**src/rtl/seg_display_sched.sv**
```systemverilog
`default_nettype none
// ============================================================================
//  Module      : seg_display_sched
//  Description : Time-slices one 8-digit seven-segment display bank between
//                N_REQ requesters. Each valid requester holds the display for
//                DWELL cycles in round-robin order. The block also provides a
//                hold control, a manual force-select override and blinking of
//                the status digits while the shown requester reports an error.
//
//  Ports       : clk         system clock
//                rst         synchronous active-high reset
//                req_valid   [N_REQ]     requester i wants display time
//                req_value   [16*N_REQ]  16-bit value of requester i
//                req_status  [2*N_REQ]   0 idle, 1 run, 2 done, 3 err
//                hold        freeze the slot timer
//                force_en    override round-robin with force_id
//                force_id    [4]         requester shown while forced
//                digit_code  [40]        digit k code at [5k+4:5k], digit 7 leftmost
//                cur_id      [4]         requester currently shown
//                cur_valid   a requester is currently shown
//                slot_tick   one-cycle pulse on a dwell-expiry switch
//
//  Revision    : 1.0  initial release
// ============================================================================
module seg_display_sched #(
    parameter int N_REQ      = 4,
    parameter int DWELL      = 50000000,
    parameter int BLINK_HALF = 12500000
) (
    input  logic                 clk,
    input  logic                 rst,
    input  logic [N_REQ-1:0]     req_valid,
    input  logic [16*N_REQ-1:0]  req_value,
    input  logic [2*N_REQ-1:0]   req_status,
    input  logic                 hold,
    input  logic                 force_en,
    input  logic [3:0]           force_id,
    output logic [39:0]          digit_code,
    output logic [3:0]           cur_id,
    output logic                 cur_valid,
    output logic                 slot_tick
);

    localparam int c_DW = $clog2(DWELL);
    localparam int c_BW = (BLINK_HALF > 1) ? $clog2(BLINK_HALF) : 1;
    localparam logic [c_DW-1:0] c_DWELL_LAST = c_DW'(DWELL - 1);
    localparam logic [c_BW-1:0] c_BLINK_LAST = c_BW'(BLINK_HALF - 1);
    localparam logic [4:0]      c_NREQ5      = 5'(N_REQ);

    // Digit decoder codes
    localparam logic [4:0] c_E   = 5'd14;
    localparam logic [4:0] c_D   = 5'd13;
    localparam logic [4:0] c_N   = 5'd19;
    localparam logic [4:0] c_R   = 5'd22;
    localparam logic [4:0] c_U   = 5'd25;
    localparam logic [4:0] c_O   = 5'd20;
    localparam logic [4:0] c_F   = 5'd15;
    localparam logic [4:0] c_OFF = 5'd27;

    typedef enum logic [0:0] {
        ST_BLANK = 1'b0,
        ST_SHOW  = 1'b1
    } state_t;

    state_t             r_state, w_state_n;
    logic [3:0]         r_cur_id, w_id_n;
    logic [c_DW-1:0]    r_cnt, w_cnt_n;
    logic [c_BW-1:0]    r_bcnt, w_bcnt_n;
    logic               r_phase, w_phase_n;
    logic               r_force_q;
    logic               r_valid, r_tick, w_tick_n;
    logic [39:0]        r_digit;

    // ------------------------------------------------------------------------
    // Requester inputs widened to 16 entries so a 4-bit id can index them
    // directly; unused entries read as invalid / zero.
    // ------------------------------------------------------------------------
    logic [15:0] w_val [16];
    logic [1:0]  w_sts [16];
    logic [15:0] w_valid16;

    for (genvar gi = 0; gi < 16; gi++) begin : g_unpack
        if (gi < N_REQ) begin : g_used
            assign w_val[gi]     = req_value[16*gi +: 16];
            assign w_sts[gi]     = req_status[2*gi +: 2];
            assign w_valid16[gi] = req_valid[gi];
        end else begin : g_unused
            assign w_val[gi]     = 16'h0000;
            assign w_sts[gi]     = 2'd0;
            assign w_valid16[gi] = 1'b0;
        end
    end

    // ------------------------------------------------------------------------
    // Round-robin search. next(cur) is the lowest valid index above cur, or,
    // failing that, the lowest valid index overall (which may be cur itself).
    // An out-of-range cur simply falls through to the lowest valid index.
    // ------------------------------------------------------------------------
    logic [3:0] w_first, w_after, w_next;
    logic       w_found_after, w_any, w_cur_vld;

    always_comb begin
        w_first       = 4'd0;
        w_after       = 4'd0;
        w_found_after = 1'b0;
        for (int j = 15; j >= 0; j--) begin
            if (w_valid16[j]) begin
                w_first = 4'(j);
                if (4'(j) > r_cur_id) begin
                    w_after       = 4'(j);
                    w_found_after = 1'b1;
                end
            end
        end
        w_next    = w_found_after ? w_after : w_first;
        w_any     = |req_valid;
        w_cur_vld = w_valid16[r_cur_id];
    end

    // ------------------------------------------------------------------------
    // Next-state logic
    // ------------------------------------------------------------------------
    always_comb begin
        w_state_n = r_state;
        w_id_n    = r_cur_id;
        w_cnt_n   = r_cnt;
        w_tick_n  = 1'b0;
        case (r_state)
            ST_BLANK: begin
                w_cnt_n = '0;
                if (force_en) begin
                    w_state_n = ST_SHOW;
                    w_id_n    = force_id;
                end else if (w_any) begin
                    w_state_n = ST_SHOW;
                    w_id_n    = w_first;
                end
            end
            ST_SHOW: begin
                if (force_en) begin
                    w_id_n  = force_id;
                    w_cnt_n = '0;
                end else if (r_force_q || !w_cur_vld) begin
                    // Leaving force, or the shown requester went away: keep the
                    // current id if it is still valid, else move on. No tick.
                    w_cnt_n = '0;
                    if (!w_cur_vld) begin
                        if (w_any) begin
                            w_id_n = w_next;
                        end else begin
                            w_state_n = ST_BLANK;
                            w_id_n    = 4'd0;
                        end
                    end
                end else if (hold) begin
                    w_cnt_n = r_cnt;
                end else if (r_cnt == c_DWELL_LAST) begin
                    w_id_n   = w_next;
                    w_cnt_n  = '0;
                    w_tick_n = 1'b1;
                end else begin
                    w_cnt_n = r_cnt + c_DW'(1);
                end
            end
            default: begin
                w_state_n = ST_BLANK;
                w_id_n    = 4'd0;
                w_cnt_n   = '0;
            end
        endcase
    end

    // ------------------------------------------------------------------------
    // Blink timer and display image for the state being entered
    // ------------------------------------------------------------------------
    logic           w_blast, w_show_n;
    logic [1:0]     w_sts_n;
    logic [15:0]    w_val_n;
    logic [7:0][4:0] w_dig;

    always_comb begin
        w_blast   = (r_bcnt == c_BLINK_LAST);
        w_bcnt_n  = w_blast ? '0 : r_bcnt + c_BW'(1);
        w_phase_n = w_blast ? ~r_phase : r_phase;

        w_show_n  = (w_state_n == ST_SHOW) && ({1'b0, w_id_n} < c_NREQ5);
        w_sts_n   = w_sts[w_id_n];
        w_val_n   = w_val[w_id_n];

        w_dig = {8{c_OFF}};
        if (w_show_n) begin
            case (w_sts_n)
                2'd0:    begin w_dig[7] = c_O; w_dig[6] = c_F; w_dig[5] = c_F; end
                2'd1:    begin w_dig[7] = c_R; w_dig[6] = c_U; w_dig[5] = c_N; end
                2'd2:    begin w_dig[7] = c_E; w_dig[6] = c_N; w_dig[5] = c_D; end
                default: begin w_dig[7] = c_E; w_dig[6] = c_R; w_dig[5] = c_R; end
            endcase
            if (w_sts_n == 2'd3 && w_phase_n) begin
                w_dig[7] = c_OFF;
                w_dig[6] = c_OFF;
                w_dig[5] = c_OFF;
            end
            w_dig[4] = {1'b0, w_id_n};
            w_dig[3] = {1'b0, w_val_n[15:12]};
            w_dig[2] = {1'b0, w_val_n[11:8]};
            w_dig[1] = {1'b0, w_val_n[7:4]};
            w_dig[0] = {1'b0, w_val_n[3:0]};
        end
    end

    // ------------------------------------------------------------------------
    // Registers
    // ------------------------------------------------------------------------
    always_ff @(posedge clk) begin
        if (rst) begin
            r_state   <= ST_BLANK;
            r_cur_id  <= 4'd0;
            r_cnt     <= '0;
            r_bcnt    <= '0;
            r_phase   <= 1'b0;
            r_force_q <= 1'b0;
            r_valid   <= 1'b0;
            r_tick    <= 1'b0;
            r_digit   <= {8{c_OFF}};
        end else begin
            r_state   <= w_state_n;
            r_cur_id  <= w_id_n;
            r_cnt     <= w_cnt_n;
            r_bcnt    <= w_bcnt_n;
            r_phase   <= w_phase_n;
            r_force_q <= force_en;
            r_valid   <= w_show_n;
            r_tick    <= w_tick_n;
            r_digit   <= w_dig;
        end
    end

    assign digit_code = r_digit;
    assign cur_id     = r_cur_id;
    assign cur_valid  = r_valid;
    assign slot_tick  = r_tick;

endmodule
`default_nettype wire

```
**config.mk**
```make
export PLATFORM = asap7
export DESIGN_NAME = seg_display_sched
export DESIGN_NICKNAME = d
export VERILOG_FILES = /design/src/rtl/seg_display_sched.sv
export SDC_FILE = /design/constraint.sdc
export NUM_CORES = 1
export LEC_CHECK = 0
export BUFFER_PORTS_ARGS = -buffer_cell BUFx4_ASAP7_75t_R
export CAP_MARGIN = 20
export CORE_ASPECT_RATIO = 1.5
export CORE_UTILIZATION = 35
export CORNER = TC
export CTS_CLUSTER_SIZE = 30
export DETAILED_ROUTE_END_ITERATION = 8
export GPL_TIMING_DRIVEN = 0
export SYNTH_ARGS = -nofsm -noshare
export SYNTH_HDL_FRONTEND = slang
export SYNTH_SLANG_ARGS = --single-unit
```
**constraint.sdc**
```tcl
# times in ps, capacitances in fF
create_clock -name clk -period 1010 [get_ports clk]
set_clock_uncertainty 20 [all_clocks]
set_input_delay 151.5 -clock clk [delete_from_list [all_inputs] [get_ports clk]]
set_output_delay 151.5 -clock clk [all_outputs]
set_load 0.5 [all_outputs]
```
# Yosys cells after proc, flatten, opt, wreduce, memory -nomap -nowiden
# Index checks and enable logic that the tools add are counted.
# W data, S select, Z words.
# word_totals
regBits	99
in_bits	84
elab_cells	88
# classes
n_addsub	2
order_cmp	6
eq_ne	6
n_mux	49
bitwise	4
n_reduce_logical	10
# ops
operator	count
$mux W26	4
$bmux W16 S4	1
$mux W4	16
$pmux W26 S2	1
$pmux W15 S3	1
$mux W16	2
$add A26 B1 Y26 const B	1
$eq A26 B26 Y1 const B	1
$mux W25	1
$add A24 B1 Y24 const B	1
$eq A24 B24 Y1 const B	1
$mux W1	14
$mux W2	5
$bmux W2 S4	1
$gt A2 B4 Y1 const A	2
$pmux W4 S2	1
$ge A5 B5 Y1 const B	1
$lt A4 B5 Y1 const B	1
$not A4 Y5	1
$reduce_or A5 Y1	1
$bmux W1 S4	1
$eq A2 B2 Y1 const B	2
$gt A1 B4 Y1 const A	1
$lt A4 B3 Y1 const B	1
11 further kinds	15

# Logic depth before layout (Yosys ltp)
# Gate-level depths: netlist of the first run.
# logic_depth
word_depth	20
ltp_mapped	12
mapped_depth_nobuf	11

# Least setup slack after synthesis of the first run
# OpenSTA, ideal clock, no wires.
# synth_path
kind	input to register
start	input port hold
end	register r_digit[27], in the netlist digit_code[27]
setup_ps	20.1
t_arrival_ps	446.5
required_ps	969.9
path_slack_ps	523.5
cell_stages	10
path_cell_list	BUFx2 > OR5x1 > OR3x1 > AO221x2 > AO21x2 > BUFx6f > NAND2x1 > AO32x1 > BUFx3 > AO21x1
# synth_between
elab_chain_len	11
word_cells_on_any_way	18
# synth_rtl
element	line_no	rtl
start, declared	35	input logic hold,
$mux W4 *	155	end else if (hold) begin
$mux W4 *	143	end else if (r_force_q || !w_cur_vld) begin
$mux W4 *	140	if (force_en) begin
$pmux W4 S2 *	128	case (r_state)
$not A4 Y5 (not written as such)	187	w_sts_n = w_sts[w_id_n];
$bmux W2 S4	187	
$mux W2 (not written as such) (2 in series)	187	
$eq A2 B2 Y1	198	if (w_sts_n == 2'd3 && w_phase_n) begin
$logic_and A1 B1 Y1	198	
$reduce_or A3 Y1 (no line)	--	
end signal, assigned	224	r_digit <= {8{c_OFF}};
end signal, assigned	234	r_digit <= w_dig;
end, declared	72	logic [39:0] r_digit;
# Every way passes the cells marked *; elsewhere a longest branch is shown, timed or not. The select of a mux whose other input is x is not followed.
# A chain may end at the register's enable or synchronous reset.

# Worst setup path in the final report of the first run
# layout_path
start	register r_cnt[20]
end	register r_digit[11], in the netlist digit_code[11]
# layout_between
elab_chain_len	10
word_cells_on_any_way	14
# layout_rtl
element	line_no	rtl
start, declared	67	logic [c_DW-1:0] r_cnt, w_cnt_n;
start signal, assigned	228	r_cnt <= w_cnt_n;
$eq A26 B26 Y1 *	157	end else if (r_cnt == c_DWELL_LAST) begin
$mux W4 *	157	
$mux W4 *	155	
$mux W4 *	143	
$mux W4 *	140	
$pmux W4 S2 *	128	
$not A4 Y5 (not written as such) or $lt A4 B3 Y1 (tied branches)	188, 186	
$bmux W16 S4 or $logic_and A1 B1 Y1 (tied branches)	188, 186	
$mux W16 (not written as such) or $not A1 Y1 (tied branches)	--	
$mux W16 (not written as such) or $reduce_or A2 Y1 (tied branches)	--	
# Marks and branches as above.

==> results of run 1 <==
## synth_stat cells, types with 2 or more instances
master	n
AND2x2	34
NOR3x1	2
INVx1	80
AO21x1	12
OR5x1	9
AO221x1	2
BUFx2	25
OR4x1	19
OAI21x1	24
OA211x2	32
AND3x1	44
NOR2x1	9
DFFHQNx1	92
AOI22x1	2
AOI21x1	6
AO32x1	7
XNOR2x2	2
BUFx3	5
OR3x1	33
OR2x2	18
XOR2x2	10
AND4x1	4
AO22x1	2
NAND2x1	69
## area by class of cell
class                           count  area (um^2)
Multi-Input combinational cell    349        35.12
Clock inverter                      6        1.779
Buffer                             31        2.406
Timing Repair Buffer              127        12.96
Tap cell                          124        3.616
Fill cell                         975        102.1
Tie cell                            1      0.04374
Clock buffer                       10        1.356
Sequential cell                    92        26.83
Inverter                           82        3.645
## power by group through the flow
stage                     logic [mW]  registers, mW  clock network (mW)
after floorplan               0.0324          0.119                   0
after global placement        0.0537          0.120                   0
after detailed placement      0.0540          0.120                   0
after CTS                     0.0543          0.115              0.0783
after global routing          0.0567          0.115              0.0810
final                         0.0539          0.115              0.0768
## worst max-delay path by stage
stage                                 to  slack, ps  depth (start not counted)
after detailed placement       r_cnt[17]        487                         10
after CTS                 digit_code[11]        538                          9
after global placement         r_cnt[17]        487                         10
after global routing      digit_code[11]        523                          9
after floorplan           digit_code[27]        523                         10
final                     digit_code[11]        538                          9
## flip-flops by register name, indices dropped and copies added (netlist names)
signal      flops
cur_id          4
cur_valid       1
digit_code     33
r_bcnt         24
r_cnt          26
r_force_q       1
r_phase         1
r_state         1
slot_tick       1
## cells by family after synthesis
kind of cell    after synthesis
simple gates                242
buf+inv                     113
compound gates               95
xor+xnor                     12
other cells                   1
flops                        92
## layer usage
metal  vias up  part of all wire, %  track usage, %
M1        2139                    -               -
M2        2802                   36           14.97
M3         253                   50           15.46
M4          88                  5.3           1.803
M5           0                  8.3           4.508
M6           0                    0               0
M7           -                    0               0
## worst reg2reg max path, stage by stage (launching register included)
cell and delay, ps:
DFFHQNx1 72, OR4x1 61, OR5x1 60, OR3x1 37
AOI21x1 22, NOR3x1 41, BUFx2 52, BUFx2 40
OA211x2 41, OAI21x1 14
==> impl_metrics.toml, run 1 <==
[status]
status = "complete, no violations"

[worst_setup_path]
cp_common_cell = "BUFx2"
critPathTopFamily = "simple AND/OR/NAND/NOR gates"
rrSetupSlack_ps = 538
cp_slowest_cell = "DFFHQNx1"
worst_ep_arrival_time_ps = 507
slowest_delay_ps = 72
ff2ff_path_depth = 9
critPathCaptureType = "flip-flop"
critical_path_class = "flip-flop to flip-flop"
path_cells = "OR4x1, OR5x1, OR3x1, AOI21x1, NOR3x1, BUFx2, BUFx2, OA211x2, OAI21x1"
r2r_end = "digit_code[11]"
worstSetupStartpointType = "flip-flop"
crit_start = "r_cnt[20]"
path_max_fanout = 10
path_buf_inv = 2
cp.required_ps = 1045
r2r_start = "r_cnt[20]"

[cts]
postCtsHoldBufs = 0
clock-root-buffer = "BUFx4"
cts_buffer_depth = 2
postCtsResizedCells = 0
cts_max_level = 3
cts_tree = "done"
cts_setup_buffers = 0
clk_latency_ps = 69
cts.sinks = 92
clk_pin_slew_ps = 32
cts-buffers-inserted = 9

[pwr]
power_density_nw_per_um2 = 2800
power_frac_clock_pct = 31.3
vdd_drop_max_mv = 0.9847
total_power_mw = 0.2457
power_frac_seq_pct = 46.8
power_frac_comb_pct = 22.0
p_int_mw = 0.1750
p_sw_share_pct = 28.73
switchingPower_mw = 0.07059
p_leak_nw = 78.35

[sta]
tns_ps = 0
rsz0062_at_grt = "no"
timing.fmax_ghz = 2.118
min_period_ps = 472.2
whs_ps = 45.38
setup_slack_ps = 537.8
timing.final.hold_violations = 0
tightestPinTransition_ps = 79.08
final-setup-viol-count = 0
fin_crit_sh_pct = 46.76
relSlewSlack_pct = 75.29
drv_slew = 0

[route]
post_drt_via_cell_ratio = 6.426
route.vias.total = 5282
ant_nets = 0
routed_wl_um = 1549
drt-m2-wl_um = 565
drt_iter0_drc = 99
wl_per_cell_um = 1.884
m3_length_um = 772
wl_m4_um = 82
drcViolationCount = 0
drt_pass1_iterations = 4

[place]
place.gp.congestion = 0.5659
dp_slack_ps = 486.7
io_buffers = 127
place_hpwl_um = 1253
post_dp_cell_area_um2 = 84.62
place_inst = 806

[final_layout]
stdcell_area_um2 = 87.76
layout_common_cells = "136 x BUFx4, 92 x DFFHQNx1, 80 x INVx1"
fin_nets = 777
area_delta_synth_final_pct = 28.97
num_antenna_cells = 0
drive_gt1_share_pct = 40.11
final_cell_count_no_fill = 822
utilization_pct = 46.23
layout_commonest_cell = "BUFx4"

[die]
die_area_um2 = 255.3
die_w_um = 13.38
core_area_um2 = 189.8
io_pins = 130
start_util_pct = 35.84
die_y_um = 19.08
num_rows = 62

[yosys]
yosysSeqAreaShare_pct = 39.43
synth_seq_cells = 92
synth_ff_type = "DFFHQNx1"
synth_xor_area_share_pct = 2.828
yosysTopAreaCell = "DFFHQNx1"
synth-async-reset-ratio_pct = 0
synth_fp_nets = 639
yosys.area.top_type_share_pct = 39.43
synth_area_per_cell_um2 = 0.1226
synthAdderAreaFrac_pct = 0
post_synth_and_or_nand_nor_area_fraction_pct = 32.29
synth_warnings = 1
synth_comb_area_leader = "simple AND/OR/NAND/NOR gates"
synthesis.instances = 555
netlist_top_cells_area = "DFFHQNx1 39%, NAND2x1 8.9%, AND3x1 5.7%"
yosysUniqueCellTypes = 37
synth_compound_area_share_pct = 16.50
synth_area_um2 = 68.05

[grt]
grtUsageTotal_pct = 7.518
grt_pass1_wl_um = 2454
grt_pass1_vias = 5215
grt_remaining_overflow = 0
grt_max_degree = 20

[hold_path]
hold-path-cell-count = 2
hp-class = "flip-flop to flip-flop"
hold_start = "r_cnt[6]"
hold_end = "r_cnt[6]"

[job]
cap_violations = 0
Note: power is estimated with default switching activity, not from simulation.
==> run 2: changes to the inputs <==
- ABC_AREA: not set -> 1
- clock period: 1010 -> 424 ps (I/O delays scaled with it)
==> run 2 against run 1 <==
Count of clock-buffer cells in the layout stayed put. Global-route usage is 0.19 points lower. Combinational power is 150% higher. Flip-flop and latch count stayed put. Core utilization is 0.83 points lower. Routed wire length is 2.5% higher. Largest cell class unchanged.
==> impl_metrics.toml, run 2 <==
[sta]
fin_crit_sh_pct = 96.13
rsz0062_at_grt = "no"
timing.final.hold_violations = 0
final-setup-viol-count = 0
tns_ps = 0
drv_slew = 0
tightestPinTransition_ps = 72.52
relSlewSlack_pct = 77.34
min_period_ps = 407.6
timing.fmax_ghz = 2.453
setup_slack_ps = 16.41

[cts]
clock-root-buffer = "BUFx4"
cts_buffer_depth = 2
clk_pin_slew_ps = 32
cts-buffers-inserted = 9
clk_latency_ps = 70
cts_max_level = 3
cts.sinks = 92
cts_tree = "done"

[worst_setup_path]
worst_ep_arrival_time_ps = 444
r2r_start = "r_bcnt[0]"
cp_slowest_cell = "DFFHQNx1"
path_cells = "NOR2x2, AND3x1, AND3x1, AND3x1, NAND2x1, NOR2x1, NAND2x1, NOR2x1, AND3x2, XOR2x2, NOR2x1"
worstSetupStartpointType = "flip-flop"
r2r_end = "r_bcnt[18]"
crit_cells = 11
ff2ff_path_depth = 11
cp.required_ps = 460
critPathCaptureType = "flip-flop"
path_buf_inv = 0
critPathTopFamily = "simple AND/OR/NAND/NOR gates"
critical_path_class = "flip-flop to flip-flop"
path_max_fanout = 5
slowest_delay_ps = 70
rrSetupSlack_ps = 16
crit_start = "r_bcnt[0]"

[route]
post_drt_via_cell_ratio = 5.926
wl_per_cell_um = 1.762
drt_pass1_iterations = 3
route.vias.total = 5339
drt_iter0_drc = 95
ant_nets = 0
routed_wl_um = 1588
drcViolationCount = 0

[final_layout]
fill_cells = 1059
largest_register_ffs = 33
utilization_pct = 45.40
multi_input_area_um2 = 38.90
fin_nets = 850
num_antenna_cells = 0
layout_common_cells = "137 x BUFx4, 97 x INVx1, 92 x DFFHQNx1"
seqCellArea_um2 = 26.83
layout_commonest_cell = "BUFx4"
area_delta_synth_final_pct = 27.90
drive_gt1_share_pct = 36.32

[pwr]
power_frac_comb_pct = 22.9
p_int_mw = 0.4168
p_leak_nw = 83.91
power_frac_seq_pct = 46.9
vdd_drop_max_mv = 1.798
power_density_nw_per_um2 = 6236
p_sw_share_pct = 28.41
switchingPower_mw = 0.1654
power_frac_clock_pct = 30.2

[yosys]
synth_seq_cells = 92
synth_warnings = 1
synth_ff_type = "DFFHQNx1"
synth_area_um2 = 73.00
synth_fp_nets = 702
synthMostInstantiatedCell = "INVx1"
yosysUniqueCellTypes = 38
netlist_top_cells_area = "DFFHQNx1 37%, NAND2x1 8.9%, AND2x2 6.5%"
synth_area_per_cell_um2 = 0.1181
synthesis.instances = 618
yosysTopAreaCell = "DFFHQNx1"
synthTopCellsByCount = "97 x INVx1, 92 x DFFHQNx1, 74 x NAND2x1"
synth-async-reset-ratio_pct = 0
yosys.area.top_type_share_pct = 36.75
yosysSeqAreaShare_pct = 36.75

[hold_path]
hp-class = "primary input to flip-flop"
hold_start = "hold"
hold-path-cell-count = 3
hold_end = "r_cnt[0]"

[grt]
grt_pass1_vias = 5341
grtUsageTotal_pct = 7.323
grt_max_degree = 19
grt_pass1_wl_um = 2547
grt_remaining_overflow = 0

[die]
die_w_um = 13.79
die_area_um2 = 271.5
io_pins = 130
die_y_um = 19.69
start_util_pct = 35.50
num_rows = 65
core_area_um2 = 205.7

[place]
dp_slack_ps = -2.850
place.gp.congestion = 0.5922
io_buffers = 128
place_hpwl_um = 1314

[status]
status = "complete, no violations"

[job]
cap_violations = 0
==> run 2: cell count changes after synthesis, sizes merged, moves of 16 or more <==
cell   change
AND2      +21
AO21      +34
AOI21     +17
INV       +24
NOR2      +45
OA211     -30
OR2       -16
OR3       -19
OR4       -16
==> run 2: cells by family after synthesis <==
kind of cell / count (synthesis) / synth area share [%]
simple gates: 260 / 32.95
buf+inv: 133 / 9.986
compound gates: 128 / 19.37
flops: 92 / 36.75
xor+xnor: 4 / 0.8788
other cells: 1 / 0.05992
==> run 2: area by class of cell <==
type	count	share of cell area, %
buffer	27	2.655
clock buffer	10	1.452
clock inverter	6	1.343
inverter	106	5.169
multi-input combinational	392	41.66
sequential	92	28.73
tap	130	4.060
tie	1	0.04685
timing repair buffer	137	14.88
==> run 2: timing repair <==
item / 4_1_cts / 5_1_grt
endpoints found under the hold margin: 4 / 0
setup buffers: 0 / 8
hold buffers: 1 / 0
resized for setup: 0 / 2
setup endpoints to repair: 0 / 24
==> run 2: per-stage QoR <==
step	hold WS, ps	total power, mW	std cells	instance area (um^2)
final	3.694	0.5823	901	93.37
after global routing	0.3784	0.6019	901	93.37
after CTS	2.367	0.5860	893	92.54
after detailed placement	37.41	0.4169	876	89.86
after global placement	36.71	0.4157	876	89.86
after floorplan	34.12	0.3658	618	73.00
==> run 2: power groups by stage <==
stage          clock network (mW)  registers [mW]  logic (mW)
6_report                    0.176           0.273       0.133
5_1_grt                     0.188           0.274       0.140
4_1_cts                     0.180           0.273       0.133
3_5_place_dp                    0           0.285       0.132
3_3_place_gp                    0           0.285       0.131
2_1_floorplan                   0           0.284      0.0818
==> run 2: worst max path at each step <==
stage | end
after floorplan | digit_code[33]
after global placement | r_cnt[1]
after detailed placement | digit_code[11]
after CTS | r_cnt[21]
after global routing | r_cnt[21]
final | r_bcnt[18]
==> run 2: per-layer routing <==
| layer | wire length, um | GRT usage (%) | part of all wire (%) |
|---|---|---|---|
| M4 | 100 | 1.754 | 6.3 |
| M5 | 72 | 3.187 | 4.5 |
| M7 | 0 | 0 | 0 |
| M6 | 0 | 0 | 0 |
| M3 | 818 | 15.82 | 52 |
| M2 | 597 | 14.73 | 38 |
==> run 2: worst register-to-register path, stage delays in order, from the launching register on <==
cell and delay, ps:
DFFHQNx1 70, NOR2x2 23, AND3x1 40, AND3x1 37, AND3x1 33, NAND2x1 20
NOR2x1 25, NAND2x1 21, NOR2x1 25, AND3x2 41, XOR2x2 31, NOR2x1 10
==> run 3: changes to the inputs <==
- CELL_PAD_IN_SITES_DETAIL_PLACEMENT: not set -> 1
- CELL_PAD_IN_SITES_GLOBAL_PLACEMENT: not set -> 1
- PLACE_DENSITY_LB_ADDON: not set -> 0.1
==> run 3 against run 2 <==
Register-to-register slack better by 2 ps. Critical path depth up 1. Cell count up 0.44%. Critical path type unchanged.
==> impl_metrics.toml, run 3 (synthesis results as in run 2) <==
[status]
status = "complete, no violations"

[worst_setup_path]
cp.required_ps = 460
r2r_start = "cur_id[3]"
rrSetupSlack_ps = 18
critPathCaptureType = "flip-flop"
worst_ep_arrival_time_ps = 442
critical_path_class = "flip-flop to flip-flop"
crit_cells = 12
path_cells = "NAND2x1, NOR2x1, NAND2x1, AO21x1, NOR2x1, INVx1, AO21x1, AO21x1, BUFx3, INVx3, BUFx4f, AND3x1"
crit_start = "cur_id[3]"
cp_common_cell = "AO21x1"
path_max_fanout = 10
ff2ff_path_depth = 12
r2r_end = "r_cnt[5]"
cp_slowest_cell = "DFFHQNx1"
crit_end = "r_cnt[5]"
worstSetupStartpointType = "flip-flop"
critPathTopFamily = "simple AND/OR/NAND/NOR gates"
path_buf_inv = 4
slowest_delay_ps = 61

[sta]
min_period_ps = 405.6
drv_slew = 0
final-setup-viol-count = 0
relSlewSlack_pct = 76.73
timing.fmax_ghz = 2.466
tns_ps = 0
tightestPinTransition_ps = 74.47
setup_slack_ps = 18.41
timing.final.hold_violations = 0
fin_crit_sh_pct = 95.66

[grt]
grt_pass1_wl_um = 2733
grtUsageTotal_pct = 7.935
grt_remaining_overflow = 0
grt_max_degree = 17
grt_pass1_vias = 5565

[route]
drt_pass1_iterations = 3
ant_nets = 0
drcViolationCount = 0
routed_wl_um = 1724
post_drt_via_cell_ratio = 5.914
route.vias.total = 5352
drt_iter0_drc = 62
wl_per_cell_um = 1.905

[pwr]
power_frac_comb_pct = 22.4
power_frac_seq_pct = 45.5
total_power_mw = 0.6008
power_frac_clock_pct = 32.1
switchingPower_mw = 0.1609
p_sw_share_pct = 26.78
power_density_nw_per_um2 = 6419
vdd_drop_max_mv = 2.708
p_int_mw = 0.4398
p_leak_nw = 84.96

[cts]
cts_max_level = 3
clk_pin_slew_ps = 30
cts_tree = "done"
clk_latency_ps = 69
cts_buffer_depth = 2
cts-buffers-inserted = 9
cts.sinks = 92
clock-root-buffer = "BUFx4"

[die]
io_pins = 130
die_y_um = 19.69
die_w_um = 13.79
start_util_pct = 35.50
num_rows = 65
core_area_um2 = 205.7
die_area_um2 = 271.5

[final_layout]
final_cell_count_no_fill = 905
layout_commonest_cell = "BUFx4"
fill_cells = 1408
num_antenna_cells = 0
layout_common_cells = "137 x BUFx4, 97 x INVx1, 92 x DFFHQNx1"
utilization_pct = 45.51
area_delta_synth_final_pct = 28.20
largest_register_ffs = 33
drive_gt1_share_pct = 36.65
multi_input_area_um2 = 38.90
fin_nets = 854
seqCellArea_um2 = 26.83

[place]
io_buffers = 128
place_hpwl_um = 1413
place.gp.congestion = 0.5663
dp_slack_ps = -14.17
place_inst = 876

[hold_path]
hp-class = "primary input to flip-flop"

[job]
cap_violations = 0
## run 3: repair_timing
item,4_1_cts,5_1_grt
hold endpoints to repair,1,0
setup buffers,0,12
hold buffers,1,0
setup endpoints to repair,0,36
resized for setup,0,3
## run 3: cell type report
type                       count  area share (%)
buffer                        27           2.695
clock buffer                  12           2.041
clock inverter                 4          0.6387
inverter                     106           5.141
multi-input combinational    392           41.56
sequential                    92           28.66
tap                          130           4.050
tie                            1         0.04674
timing repair buffer         141           15.16
## run 3: how the worst min path moves through the flow
stage                          start         end  depth (start not counted)
after floorplan           r_bcnt[22]  r_bcnt[22]                          1
after global placement    r_bcnt[22]  r_bcnt[22]                          1
after detailed placement  r_bcnt[22]  r_bcnt[22]                          1
after CTS                       hold    r_cnt[0]                          3
after global routing            hold    r_cnt[0]                          3
final                           hold    r_cnt[0]                          3
## run 3: power groups by stage
stage / Combinational [mW] / Sequential [mW] / Clock (mW)
final: 0.135 / 0.273 / 0.193
after global routing: 0.142 / 0.274 / 0.205
after CTS: 0.134 / 0.273 / 0.197
after detailed placement: 0.134 / 0.285 / 0
after global placement: 0.132 / 0.285 / 0
after floorplan: 0.0818 / 0.284 / 0
## run 3: metal layers
layer	up-vias	track usage (%)	wire length (um)
M1	2272	-	-
M2	2832	15.69	660
M3	197	17.93	919
M4	51	2.102	92
M5	0	2.477	52
M6	0	0	0
M7	-	0	0
## run 3: worst min-delay path: cells and delay by family
| kind | cells | cell delay [ps] |
|---|---|---|
| compound gates | 1 | 9 |
| buf+inv | 1 | 24 |
| simple gates | 1 | 14 |
## run 3: per-stage QoR
stage | hold slack (ps) | instance area (um^2)
after floorplan | 34.12 | 73.00
after global placement | 36.75 | 89.86
after detailed placement | 38.93 | 89.86
after CTS | 3.649 | 92.44
after global routing | 0.8654 | 93.59
final | 4.247 | 93.59
